<file path="src/rtl/cnt_drv_pkg.sv">
// Shared types for the counter driver: FSM state encoding and request modes.
// Optional build macro CNT_DRV_SHORTEST_EN is consumed only by cnt_drv_dir.
package cnt_drv_pkg;

    typedef enum logic [1:0] {
        ST_IDLE = 2'd0,
        ST_STEP = 2'd1,
        ST_LOAD = 2'd2,
        ST_DONE = 2'd3
    } state_t;

    localparam logic MODE_WALK = 1'b0;
    localparam logic MODE_LOAD = 1'b1;

endpackage

</file>
<file path="src/rtl/cnt_drv_dir.sv">
// Walk direction selector: decides whether to count up or down from current to target.
// Default is a direct unsigned compare; CNT_DRV_SHORTEST_EN picks the shortest path mod 2^W.
module cnt_drv_dir #(
    parameter int W = 6
) (
    input  logic [W-1:0] current,
    input  logic [W-1:0] target,
    output logic         dir_up
);

`ifdef CNT_DRV_SHORTEST_EN
    localparam logic [W:0] HALF = {{W{1'b0}}, 1'b1} << (W - 1);

    logic [W-1:0] dist;

    // Forward distance wraps naturally in W bits; a tie at exactly half goes up.
    assign dist   = target - current;
    assign dir_up = {1'b0, dist} <= HALF;
`else
    assign dir_up = target > current;
`endif

endmodule

</file>
<file path="src/rtl/counter_driver.sv">
// Command-side master for the loadable up/down counter: walks or loads it to a target
// and checks the result. Build macro CNT_DRV_SHORTEST_EN selects shortest-path walking.
module counter_driver
    import cnt_drv_pkg::*;
#(
    parameter int W = 6
) (
    input  logic         clk,
    input  logic         rst,
    input  logic         req_valid,
    output logic         req_ready,
    input  logic         req_mode,
    input  logic [W-1:0] req_target,
    input  logic [W-1:0] cnt_val,
    output logic         cnt_inc,
    output logic         cnt_dec,
    output logic         cnt_ld,
    output logic [W-1:0] cnt_in,
    output logic         busy,
    output logic         done,
    output logic         err,
    output logic [W-1:0] step_count
);

    state_t       state;
    state_t       state_nxt;
    logic [W-1:0] target_q;
    logic [W-1:0] shadow_q;
    logic [W-1:0] step_q;
    logic         dir_q;
    logic         err_q;
    logic         dir_up;
    logic         accept;
    logic         at_target;
    logic         stepping;

    cnt_drv_dir #(.W(W)) u_dir (
        .current (cnt_val),
        .target  (req_target),
        .dir_up  (dir_up)
    );

    assign accept    = (state == ST_IDLE) && req_valid;
    assign at_target = (shadow_q == target_q);
    assign stepping  = (state == ST_STEP) && !at_target;

    // NOTE: every always_comb output gets a default first so no path can infer a latch.
    always_comb begin
        state_nxt = state;
        case (state)
            ST_IDLE: if (req_valid) state_nxt = (req_mode == MODE_LOAD) ? ST_LOAD : ST_STEP;
            ST_STEP: if (at_target) state_nxt = ST_DONE;
            ST_LOAD: state_nxt = ST_DONE;
            ST_DONE: state_nxt = ST_IDLE;
            default: state_nxt = ST_IDLE;
        endcase
    end

    // NOTE: sequential state uses non-blocking assignments so all registers update together.
    always_ff @(posedge clk or negedge rst) begin
        if (!rst) begin
            state <= ST_IDLE;
        end else begin
            state <= state_nxt;
        end
    end

    // The shadow tracks what the counter should hold, so strobes never depend on cnt_val.
    always_ff @(posedge clk or negedge rst) begin
        if (!rst) begin
            target_q <= '0;
            shadow_q <= '0;
            step_q   <= '0;
            dir_q    <= 1'b0;
            err_q    <= 1'b0;
        end else begin
            if (accept) begin
                target_q <= req_target;
                shadow_q <= cnt_val;
                step_q   <= '0;
                dir_q    <= dir_up;
                err_q    <= 1'b0;
            end
            if (stepping) begin
                shadow_q <= dir_q ? shadow_q + W'(1) : shadow_q - W'(1);
                step_q   <= step_q + W'(1);
            end
            if (state == ST_DONE) begin
                err_q <= (cnt_val != target_q);
            end
        end
    end

    // All outputs decode from registered state only; async reset clears them at once.
    assign cnt_inc    = stepping && dir_q;
    assign cnt_dec    = stepping && !dir_q;
    assign cnt_ld     = (state == ST_LOAD);
    assign cnt_in     = target_q;
    assign busy       = (state != ST_IDLE);
    assign req_ready  = (state == ST_IDLE);
    assign done       = (state == ST_DONE);
    assign err        = err_q;
    assign step_count = step_q;

endmodule

</file>
<file path="config.mk">
export PLATFORM = ihp-sg13g2
export DESIGN_NAME = counter_driver
export DESIGN_NICKNAME = d
export VERILOG_FILES = /design/src/rtl/cnt_drv_pkg.sv /design/src/rtl/cnt_drv_dir.sv /design/src/rtl/counter_driver.sv
export SDC_FILE = /design/constraint.sdc
export NUM_CORES = 1
export LEC_CHECK = 0
export BUFFER_PORTS_ARGS = -buffer_cell sg13g2_buf_4
export CAP_MARGIN = 20
export CELL_PAD_IN_SITES_DETAIL_PLACEMENT = 2
export CELL_PAD_IN_SITES_GLOBAL_PLACEMENT = 2
export CORE_MARGIN = 24
export CORE_UTILIZATION = 37
export CTS_CLUSTER_DIAMETER = 80
export DETAILED_ROUTE_END_ITERATION = 16
export GPL_TIMING_DRIVEN = 0
export PLACE_DENSITY = 0.94
export REMOVE_ABC_BUFFERS = 1
export SLEW_MARGIN = 10
export SYNTH_ARGS = -nofsm -noshare
export SYNTH_HDL_FRONTEND = slang
export SYNTH_SLANG_ARGS = --single-unit
</file>
<file path="constraint.sdc">
create_clock -name clk -period 1.8 [get_ports clk]
set_input_delay 0.18 -clock clk [delete_from_list [all_inputs] [get_ports clk]]
set_output_delay 0.18 -clock clk [all_outputs]
set_load 0.05 [all_outputs]
</file>
Word level (Yosys, flattened, before mapping)
Index checks and enable logic that the tools add are counted.
{"block": "totals", "reg_bits": 22, "inputBits": 16, "output_inout_bits": 19}
{"block": "op_classes", "n_addsub": 3, "n_lt_le_gt_ge": 1, "eq_ne": 7, "muxes": 11, "n_reduce_logical": 11}
{"cell": "$mux W6", "n": 5}
{"cell": "$add A6 B1 Y6 const B", "n": 2}
{"cell": "$pmux W2 S4", "n": 1}
{"cell": "$eq A6 B6 Y1", "n": 1}
{"cell": "$gt A6 B6 Y1", "n": 1}
{"cell": "$mux W2", "n": 3}
{"cell": "$ne A6 B6 Y1", "n": 1}
{"cell": "$reduce_bool A2 Y1", "n": 3}
{"cell": "$sub A6 B1 Y6 const B", "n": 1}
{"cell": "$eq A2 B2 Y1 const B", "n": 2}
{"cell": "$logic_and A1 B1 Y1", "n": 4}
{"cell": "$ne A2 B2 Y1 const B", "n": 2}
{"cell": "$eq A2 B1 Y1 const B", "n": 1}
{"cell": "$logic_not A1 Y1", "n": 2}
{"cell": "$logic_not A2 Y1", "n": 1}
{"cell": "$mux W1", "n": 2}
{"cell": "$reduce_and A2 Y1", "n": 1}

Longest topological paths before layout
Gate-level depths: netlist (run 1).
{"block": "logic_depth", "word_depth": 4, "ltp_mapped": 6}

Hierarchy
A second synthesis (run 1) with hierarchy kept.
{"block": "hier_totals", "cells_unflattened": 149, "hier_area_um2": 2536.5}
{"module": "counter_driver", "n_inst": 1, "cells_per_inst": 132, "area_per_inst_um2": 2369.6, "seq_area_each_um2": 1077.8}
{"module": "cnt_drv_dir", "n_inst": 1, "cells_per_inst": 17, "area_per_inst_um2": 166.9, "seq_area_each_um2": 0.0}

Worst setup path before layout (run 1)
Ideal clock, no wire load.
{"block": "synth_timing", "path_kind": "reg-to-reg", "from": "register state[0]", "to": "register target_q[5] (netlist: cnt_in[5])", "arrival_ns": 1.222, "t_required_ns": 1.676, "slack_ns": 0.454, "stages_incl_launch_ff": 6, "n_path_buf": 1, "synth_period_minus_slack_ns": 1.346, "cell_sequence": "dfrbpq_1 > or2_1 > inv_1 > and2_1 > buf_1 > mux2_1"}
{"block": "synth_via", "elab_chain_cells": 2}
{"element": "start, declared", "line": "counter_driver.sv:25", "source": "state_t state;"}
{"element": "start signal, assigned", "line": "counter_driver.sv:64", "source": "state <= state_nxt;"}
{"element": "$logic_not A2 Y1"}
{"element": "named net req_ready", "line": "counter_driver.sv:11", "source": "output logic req_ready,"}
{"element": "$logic_and A1 B1 Y1", "line": "counter_driver.sv:43", "source": "assign accept = (state == ST_IDLE) && req_valid;"}
{"element": "end signal, assigned", "line": "counter_driver.sv:78", "source": "target_q <= req_target;"}
{"element": "end, declared", "line": "counter_driver.sv:27", "source": "logic [W-1:0] target_q;"}
The timed path passes the listed nets, and every way through them passes these cells.
A chain may end at the register's enable or synchronous reset.

Final worst setup path (run 1)
{"block": "layout_timing", "from": "register shadow_q[1]", "to": "output port cnt_inc"}
{"block": "layout_via", "elab_chain_cells": 4}
{"element": "start, declared", "line": "counter_driver.sv:28", "source": "logic [W-1:0] shadow_q;"}
{"element": "start signal, assigned", "line": "counter_driver.sv:79", "source": "shadow_q <= cnt_val;"}
{"element": "start signal, assigned", "line": "counter_driver.sv:85", "source": "shadow_q <= dir_q ? shadow_q + W'(1) : shadow_q - W'(1);"}
{"element": "$eq A6 B6 Y1", "line": "counter_driver.sv:44", "source": "assign at_target = (shadow_q == target_q);"}
{"element": "$logic_not A1 Y1", "line": "counter_driver.sv:45", "source": "assign stepping = (state == ST_STEP) && !at_target;"}
{"element": "$logic_and A1 B1 Y1", "line": "counter_driver.sv:45"}
{"element": "$logic_and A1 B1 Y1", "line": "counter_driver.sv:95", "source": "assign cnt_inc = stepping && dir_q;"}
{"element": "end, declared", "line": "counter_driver.sv:15", "source": "output logic cnt_inc,"}
Every way passes these cells.

==> reports/metrics.cfg, run 1 <==
[status]
status = complete, no violations

[drt]
routed_wl_um = 6610
wl_metal4_um = 105
metal3_length_um = 2600
drc = 0
wl_per_cell_um = 33.0
via_per_inst = 6.32
wl_metal2_um = 3910
drt_iter0_drc = 78
dr_total_vias = 1263
firstDrtPassIters = 4
drt.antenna.violating_nets = 0

[floorplanning]
io_pins = 35
die_x_um = 129
placementRows = 20
start_util = 0.397
die_y_um = 129
core_sq_um = 6100
dieArea_sq_um = 16600
nWellTaps = 0

[clock_tree]
h-tree-depth = 2
clockBufferDepth = 2
cts_resized = 0
ctsHoldBuffers = 0
numCtsBuffers = 5
clock_sinks = 22
clk_latency_ns = 0.20
cts_root_buffer = buf_4
clk_pin_slew_ns = 0.05
cts_tree = built
post-cts-setup-buffers = 0

[power]
p_leak_uw = 0.203
powerDensity_nw_per_um2 = 886
ir_worst_vdd_mv = 3.87

[final_layout]
area_delta_synth_final_pct = 25.6
layout-drive-gt1-share = 0.205
stdcell_area_sq_um = 3040
register_area_sq_um = 1080
utilization = 0.499
fin_nets = 216
multi_input_area_sq_um = 1240
fillCellCount = 405
fin_cells = 200
n_antenna_cell = 0

[timing]
worstMarginPinSlew_ns = 0.258
tns_ns = 0
drv_fanout = 0
setup_ws_ns = 0.256
slew_violations = 0
fmax_mhz = 648
skew_ns = 0.00661
layout_min_cycle_time_ns = 1.54
relSlewSlack = 0.897
rsz0062_at_grt = false
finalSetupViolations = 0
hold_viol = 0
period_share = 0.858

[worst_setup_path]
reg2reg_to = shadow_q[3]
path_max_fanout = 8
path_class = flop to output port
required_ns = 1.62
endpoint_kind = output port
rr_startpoint = shadow_q[1]
worstRegToRegCells = 6
arrival_ns = 1.36
r2r_setup_slack_ns = 0.34
crit_path_start_kind = flop

[logic_synthesis]
synth_ff_type = dfrbpq_1
ys_seq_elements = 22
seq_area_frac_synth = 0.445
synth_cell_types = 27
synth_area_per_cell_sq_um = 15.8
syn_inst = 153
synth_area_sq_um = 2420
yosysWarnings = 1

[placed_design]
place_area_sq_um = 2960
dp_hpwl_um = 5300
place_ws_ns = 0.338
post-place-cells = 193
place.gp.congestion = 0.477
portBuffers = 34

[global_route]
grt_pass1_wl_um = 10000
grt_usage = 0.0573
grt_pass1_vias = 1295
grt-ovfl-total = 0
antenna_found_initial = 0
grt_max_degree = 9

[worst_hold_path]
hold_class = input port to flop
hold_path_end = cnt_in[0]
whs_path_depth = 2
hp-start = req_target[0]

[job]
maxCapViolCount = 0

[cell usage after synthesis, drive strengths merged, types with 3 or more instances]
library cell | number | area (sq um)
a21oi | 8 | 78.0
a221oi | 6 | 87.1
a22oi | 3 | 32.5
and2 | 8 | 72.6
buf | 4 | 30.8
dfrbpq | 22 | 1080
inv | 14 | 76.2
mux2 | 12 | 218
nand2 | 13 | 94.3
nand2b | 3 | 27.2
nand3 | 4 | 36.3
nor2 | 13 | 94.3
nor2b | 4 | 36.3
nor3 | 4 | 36.3
o21ai | 12 | 109
xnor2 | 4 | 58.1
xor2 | 9 | 131
[registers in the layout, summed over array words and instances (netlist names)]
name	count
cnt_in	6
dir_q	1
err	1
shadow_q	6
state	2
step_count	6
[metrics by stage]
step | power, uW | hold WS [ns]
floorplan | 1970 | 0.277
global placement | 2370 | 0.295
detailed placement | 2470 | 0.306
CTS | 2710 | 0.170
global route | 2840 | 0.163
finish | 2690 | 0.176
[metal layers]
layer | vias to the layer above | share of wire | GRT usage
Metal5 | - | 0 | 0
Metal4 | 0 | 0.016 | 0
Metal3 | 13 | 0.39 | 0.0742
Metal2 | 609 | 0.59 | 0.166
Metal1 | 641 | - | -
[worst max-delay path by stage]
stage	from	to	slack, ns	cells after the start
2_1_floorplan	state[0]	dir_q	0.31	6
3_3_place_gp	shadow_q[1]	shadow_q[3]	0.41	5
3_5_place_dp	shadow_q[1]	shadow_q[3]	0.34	6
5_1_grt	shadow_q[1]	cnt_inc	0.11	6
6_report	shadow_q[1]	cnt_inc	0.26	6
4_1_cts	shadow_q[1]	cnt_inc	0.22	6
[logic make-up after synthesis]
| logic type | count (synthesis) | synth area share |
|---|---|---|
| flip-flops | 22 | 0.445 |
| XOR/XNOR | 13 | 0.0780 |
| AO/OA/AOI/OAI | 30 | 0.132 |
| buffers and inverters | 18 | 0.0442 |
| multiplexers | 12 | 0.0900 |
| AND/OR/NAND/NOR | 58 | 0.211 |
[power breakdown]
group	total (uW)	switching (uW)	internal (uW)
Clock	221	115	106
Combinational	1300	778	525
Sequential	1170	186	983
Total	2690	1080	1610
[final cells by class]
class                   count  share of cell area
clock inverters             2             0.00358
multi-input cells         113               0.407
clock buffers               5              0.0239
repair buffers             44               0.186
inverters                  14              0.0251
flip-flops and latches     22               0.355
[critical path: stages, from the launching register on]
cell and delay [ns]:
dfrbpq_1 0.28, xor2_1 0.14, nor4_2 0.21, a21oi_2 0.13, buf_1 0.18, and2_1 0.12, buf_4 0.10
[layout by cell type (no fill, tap or decap)]
cell type,netlist,layout
a221oi_1,6,6
a22oi_1,3,3
nand2b_1,3,3
buf_1,3,10
and4_1,1,1
nand2_1,13,13
a21oi_2,1,1
dfrbpq_1,22,22
or3_1,1,1
nor4_2,1,1
or2_1,2,2
inv_1,14,16
a21oi_1,7,7
nor4_1,1,1
buf_4,0,39
nor2_1,13,13
a21o_1,1,1
nor2b_1,4,4
and2_1,8,8
xor2_1,9,9
nand4_1,2,2
o21ai_1,12,12
and3_1,1,1
nand3_1,4,4
nor3_1,4,4
xnor2_1,4,4
mux2_1,12,12
Note: power is estimated with default switching activity, not from simulation.
==> run 2: changes to the inputs <==
--- a/config.mk
+++ b/config.mk
@@ -10,13 +10,14 @@
 export CELL_PAD_IN_SITES_DETAIL_PLACEMENT = 2
 export CELL_PAD_IN_SITES_GLOBAL_PLACEMENT = 2
 export CORE_MARGIN = 24
-export CORE_UTILIZATION = 37
+export CORE_UTILIZATION = 38
 export CTS_CLUSTER_DIAMETER = 80
 export DETAILED_ROUTE_END_ITERATION = 16
 export GPL_TIMING_DRIVEN = 0
-export PLACE_DENSITY = 0.94
+export PLACE_DENSITY = 0.93
 export REMOVE_ABC_BUFFERS = 1
 export SLEW_MARGIN = 10
 export SYNTH_ARGS = -nofsm -noshare
 export SYNTH_HDL_FRONTEND = slang
+export SYNTH_HIERARCHICAL = 1
 export SYNTH_SLANG_ARGS = --single-unit
==> reports/metrics.cfg, run 2 <==
[logic_synthesis]
ys_seq_elements = 22  ; unchanged
netlist_top_cells_count = dfrbpq_1 (22), nand2_1 (10), nor2_1 (9), xor2_1 (9)  ; was dfrbpq_1 (22), inv_1 (14), nand2_1 (13), nor2_1 (13)
synth_cell_types = 34  ; was 27
yosys.area.top_type_share = 0.425  ; was 0.445
synth.area.top_cells = dfrbpq_1 (42%), mux2_1 (5.7%), xor2_1 (5.2%), nor4_2 (3.4%), nand2_1 (2.9%)  ; was dfrbpq_1 (45%), mux2_1 (9.0%), xor2_1 (5.4%), o21ai_1 (4.5%), nand2_1 (3.9%)
syn_inst = 149  ; was 153
yosysTopAreaCell = dfrbpq_1  ; unchanged
yosysWarnings = 4  ; was 1
synth_ff_type = dfrbpq_1  ; unchanged
seq_area_frac_synth = 0.425  ; was 0.445
synth_most_common_cell = dfrbpq_1  ; unchanged
synth_area_per_cell_sq_um = 17.0  ; was 15.8 sq um
synth_area_sq_um = 2540  ; was 2420 sq um

[power]
combPwrFrac = 0.478  ; was 0.484
switchingPower_uw = 1080  ; about the same
p_int_uw = 1640  ; was 1610 uW
p_clk_frac = 0.084  ; was 0.082
pwr-share-seq = 0.439  ; was 0.434
ir_worst_vdd_mv = 5.82  ; was 3.87 mV
p_leak_uw = 0.206  ; was 0.203 uW
swShare = 0.398  ; was 0.401
powerDensity_nw_per_um2 = 875  ; was 886 nW/um^2

[global_route]
grt_pass1_vias = 1350  ; was 1295
grt_pass1_wl_um = 10200  ; was 10000 um
metal4_usage = 0.00212  ; was 0
grt_max_degree = 9  ; unchanged
metal3_usage = 0.0793  ; was 0.0742
busiest_layer = Metal2  ; unchanged
grt_usage = 0.0544  ; was 0.0573
antenna_found_initial = 0  ; unchanged
metal2_usage = 0.144  ; was 0.166
grt-ovfl-total = 0  ; unchanged

[worst_setup_path]
endpoint_kind = flop  ; was output port
path_class = flop to flop  ; was flop to output port
crit_path_start_kind = flop  ; unchanged
path_max_fanout = 8  ; unchanged
arrival_ns = 1.64  ; was 1.36 ns
required_ns = 1.85  ; was 1.62 ns

[timing]
finalSetupViolations = 0  ; unchanged
worstMarginPinSlew_ns = 0.243  ; was 0.258 ns
drv_fanout = 0  ; unchanged
slew_violations = 0  ; unchanged
skew_ns = 0.00583  ; was 0.00661 ns
relSlewSlack = 0.903  ; was 0.897
fmax_mhz = 627  ; was 648 MHz
period_share = 0.886  ; was 0.858
whs_ns = 0.174  ; was 0.176 ns
rsz0062_at_grt = false  ; unchanged
layout_min_cycle_time_ns = 1.59  ; was 1.54 ns
tns_ns = 0  ; unchanged
hold_viol = 0  ; unchanged

[final_layout]
stdcell_area_sq_um = 3110  ; was 3040 sq um
area_delta_synth_final_pct = 22.5  ; was 25.6%
layout-drive-gt1-share = 0.276  ; was 0.205
register_area_sq_um = 1080  ; unchanged
multi_input_area_sq_um = 1340  ; was 1240 sq um
fin_cells = 196  ; was 200
n_antenna_cell = 0  ; unchanged
fin_nets = 212  ; was 216
final_cell_mix = buf_4 (39), dfrbpq_1 (22), nand2_1 (10), buf_1 (10)  ; was buf_4 (39), dfrbpq_1 (22), inv_1 (16)
layout_commonest_cell = buf_4  ; unchanged
fillCellCount = 396  ; was 405

[floorplanning]
die_y_um = 130  ; was 129 um
die_x_um = 130  ; was 129 um
placementRows = 20  ; unchanged
core_sq_um = 6170  ; was 6100 sq um
dieArea_sq_um = 16800  ; was 16600 sq um
start_util = 0.411  ; was 0.397
io_pins = 35  ; unchanged
nWellTaps = 0  ; unchanged

[drt]
drt.antenna.violating_nets = 0  ; unchanged
drc = 0  ; unchanged
routed_wl_um = 6550  ; was 6610 um
dr_total_vias = 1261  ; was 1263
drt_iter0_drc = 68  ; was 78
firstDrtPassIters = 4  ; unchanged
via_per_inst = 6.43  ; was 6.32
wl_per_cell_um = 33.4  ; was 33.0 um

[clock_tree]
clk_pin_slew_ns = 0.05  ; about the same
post-cts-setup-buffers = 0  ; unchanged
cts_tree = built  ; unchanged
cts_root_buffer = buf_4  ; unchanged
cts_resized = 0  ; unchanged
clk_latency_ns = 0.20  ; about the same
numCtsBuffers = 5  ; unchanged
h-tree-depth = 2  ; unchanged
ctsHoldBuffers = 0  ; unchanged
clock_sinks = 22  ; unchanged
clockBufferDepth = 2  ; unchanged

[worst_hold_path]
hold_class = input port to flop  ; unchanged

[placed_design]
portBuffers = 34  ; unchanged
place.gp.congestion = 0.516  ; was 0.477
dp_hpwl_um = 5350  ; was 5300 um
place_area_sq_um = 3020  ; was 2960 sq um
post-place-cells = 189  ; was 193

[status]
status = complete, no violations  ; unchanged

[job]
maxCapViolCount = 0  ; unchanged

run 2: cell types whose count changed after synthesis, sizes merged, moves of 3 or more:
| cell | before | now |
|---|---|---|
| nor4 | 2 | 5 |
| nor3 | 4 | 11 |
| o21ai | 12 | 7 |
| nor2b | 4 | 8 |
| and2 | 8 | 5 |
| inv | 14 | 7 |
| nand2 | 13 | 10 |
| nor2 | 13 | 9 |
| a221oi | 6 | 2 |
| and3 | 1 | 4 |
run 2: worst paths after layout:
| path | startpoint | endpoint | slack (ns) | depth (start not counted) |
|---|---|---|---|---|
| max | state[0] | shadow_q[0] | 0.21 | 7 |
| min | req_target[5] | cnt_in[5] | 0.17 | 2 |
| max reg2reg | state[0] | shadow_q[0] | 0.21 | 7 |
| min reg2reg | err | err | 0.30 | 2 |
| max in group asynchronous | rst | step_count[0] | 1.19 | 3 |
| min in group asynchronous | rst | state[1] | 0.30 | 2 |
run 2: logic make-up after synthesis:
kind of cell / share of synthesized area
DFF: 0.425
muxes: 0.0730
and+or+nand+nor: 0.297
AOI/OAI and AO/OA: 0.0822
buffers and inverters: 0.0486
xor gates and xnor gates: 0.0744
run 2: worst max-delay path, stage by stage, from the launching register on:
cell	delay [ns]
dfrbpq_1	0.20
or2_1	0.15
inv_1	0.09
and2_1	0.17
buf_1	0.24
buf_1	0.28
nor2_1	0.15
a221oi_1	0.17
run 2: layout make-up:
| cell class | count | share of cell area |
|---|---|---|
| clock buffers | 5 | 0.0234 |
| flip-flops and latches | 22 | 0.347 |
| inverters | 7 | 0.0140 |
| repair buffers | 44 | 0.182 |
| multi-input cells | 116 | 0.430 |
| clock inverters | 2 | 0.00350 |
run 2: layer usage:
| layer | routed length, um | share of wire | vias up |
|---|---|---|---|
| Metal1 | - | - | 631 |
| Metal5 | 0 | 0 | - |
| Metal2 | 3750 | 0.57 | 607 |
| Metal4 | 146 | 0.022 | 0 |
| Metal3 | 2660 | 0.41 | 23 |
run 2: power groups by stage:
stage / combinational (uW) / clock, uW / sequential (uW)
after floorplan: 659 / 0 / 1340
after global placement: 1220 / 0 / 1180
after detailed placement: 1300 / 0 / 1200
after CTS: 1310 / 230 / 1190
after global routing: 1400 / 251 / 1220
final: 1300 / 227 / 1190
run 2: metrics by stage:
stage                     total power [uW]  worst slack (ns)   util
after floorplan                       2000             0.385      -
after global placement                2390             0.495  0.478
after detailed placement              2500             0.239  0.490
after CTS                             2730             0.219  0.504
after global routing                  2870            0.0891  0.504
final                                 2720             0.206  0.504
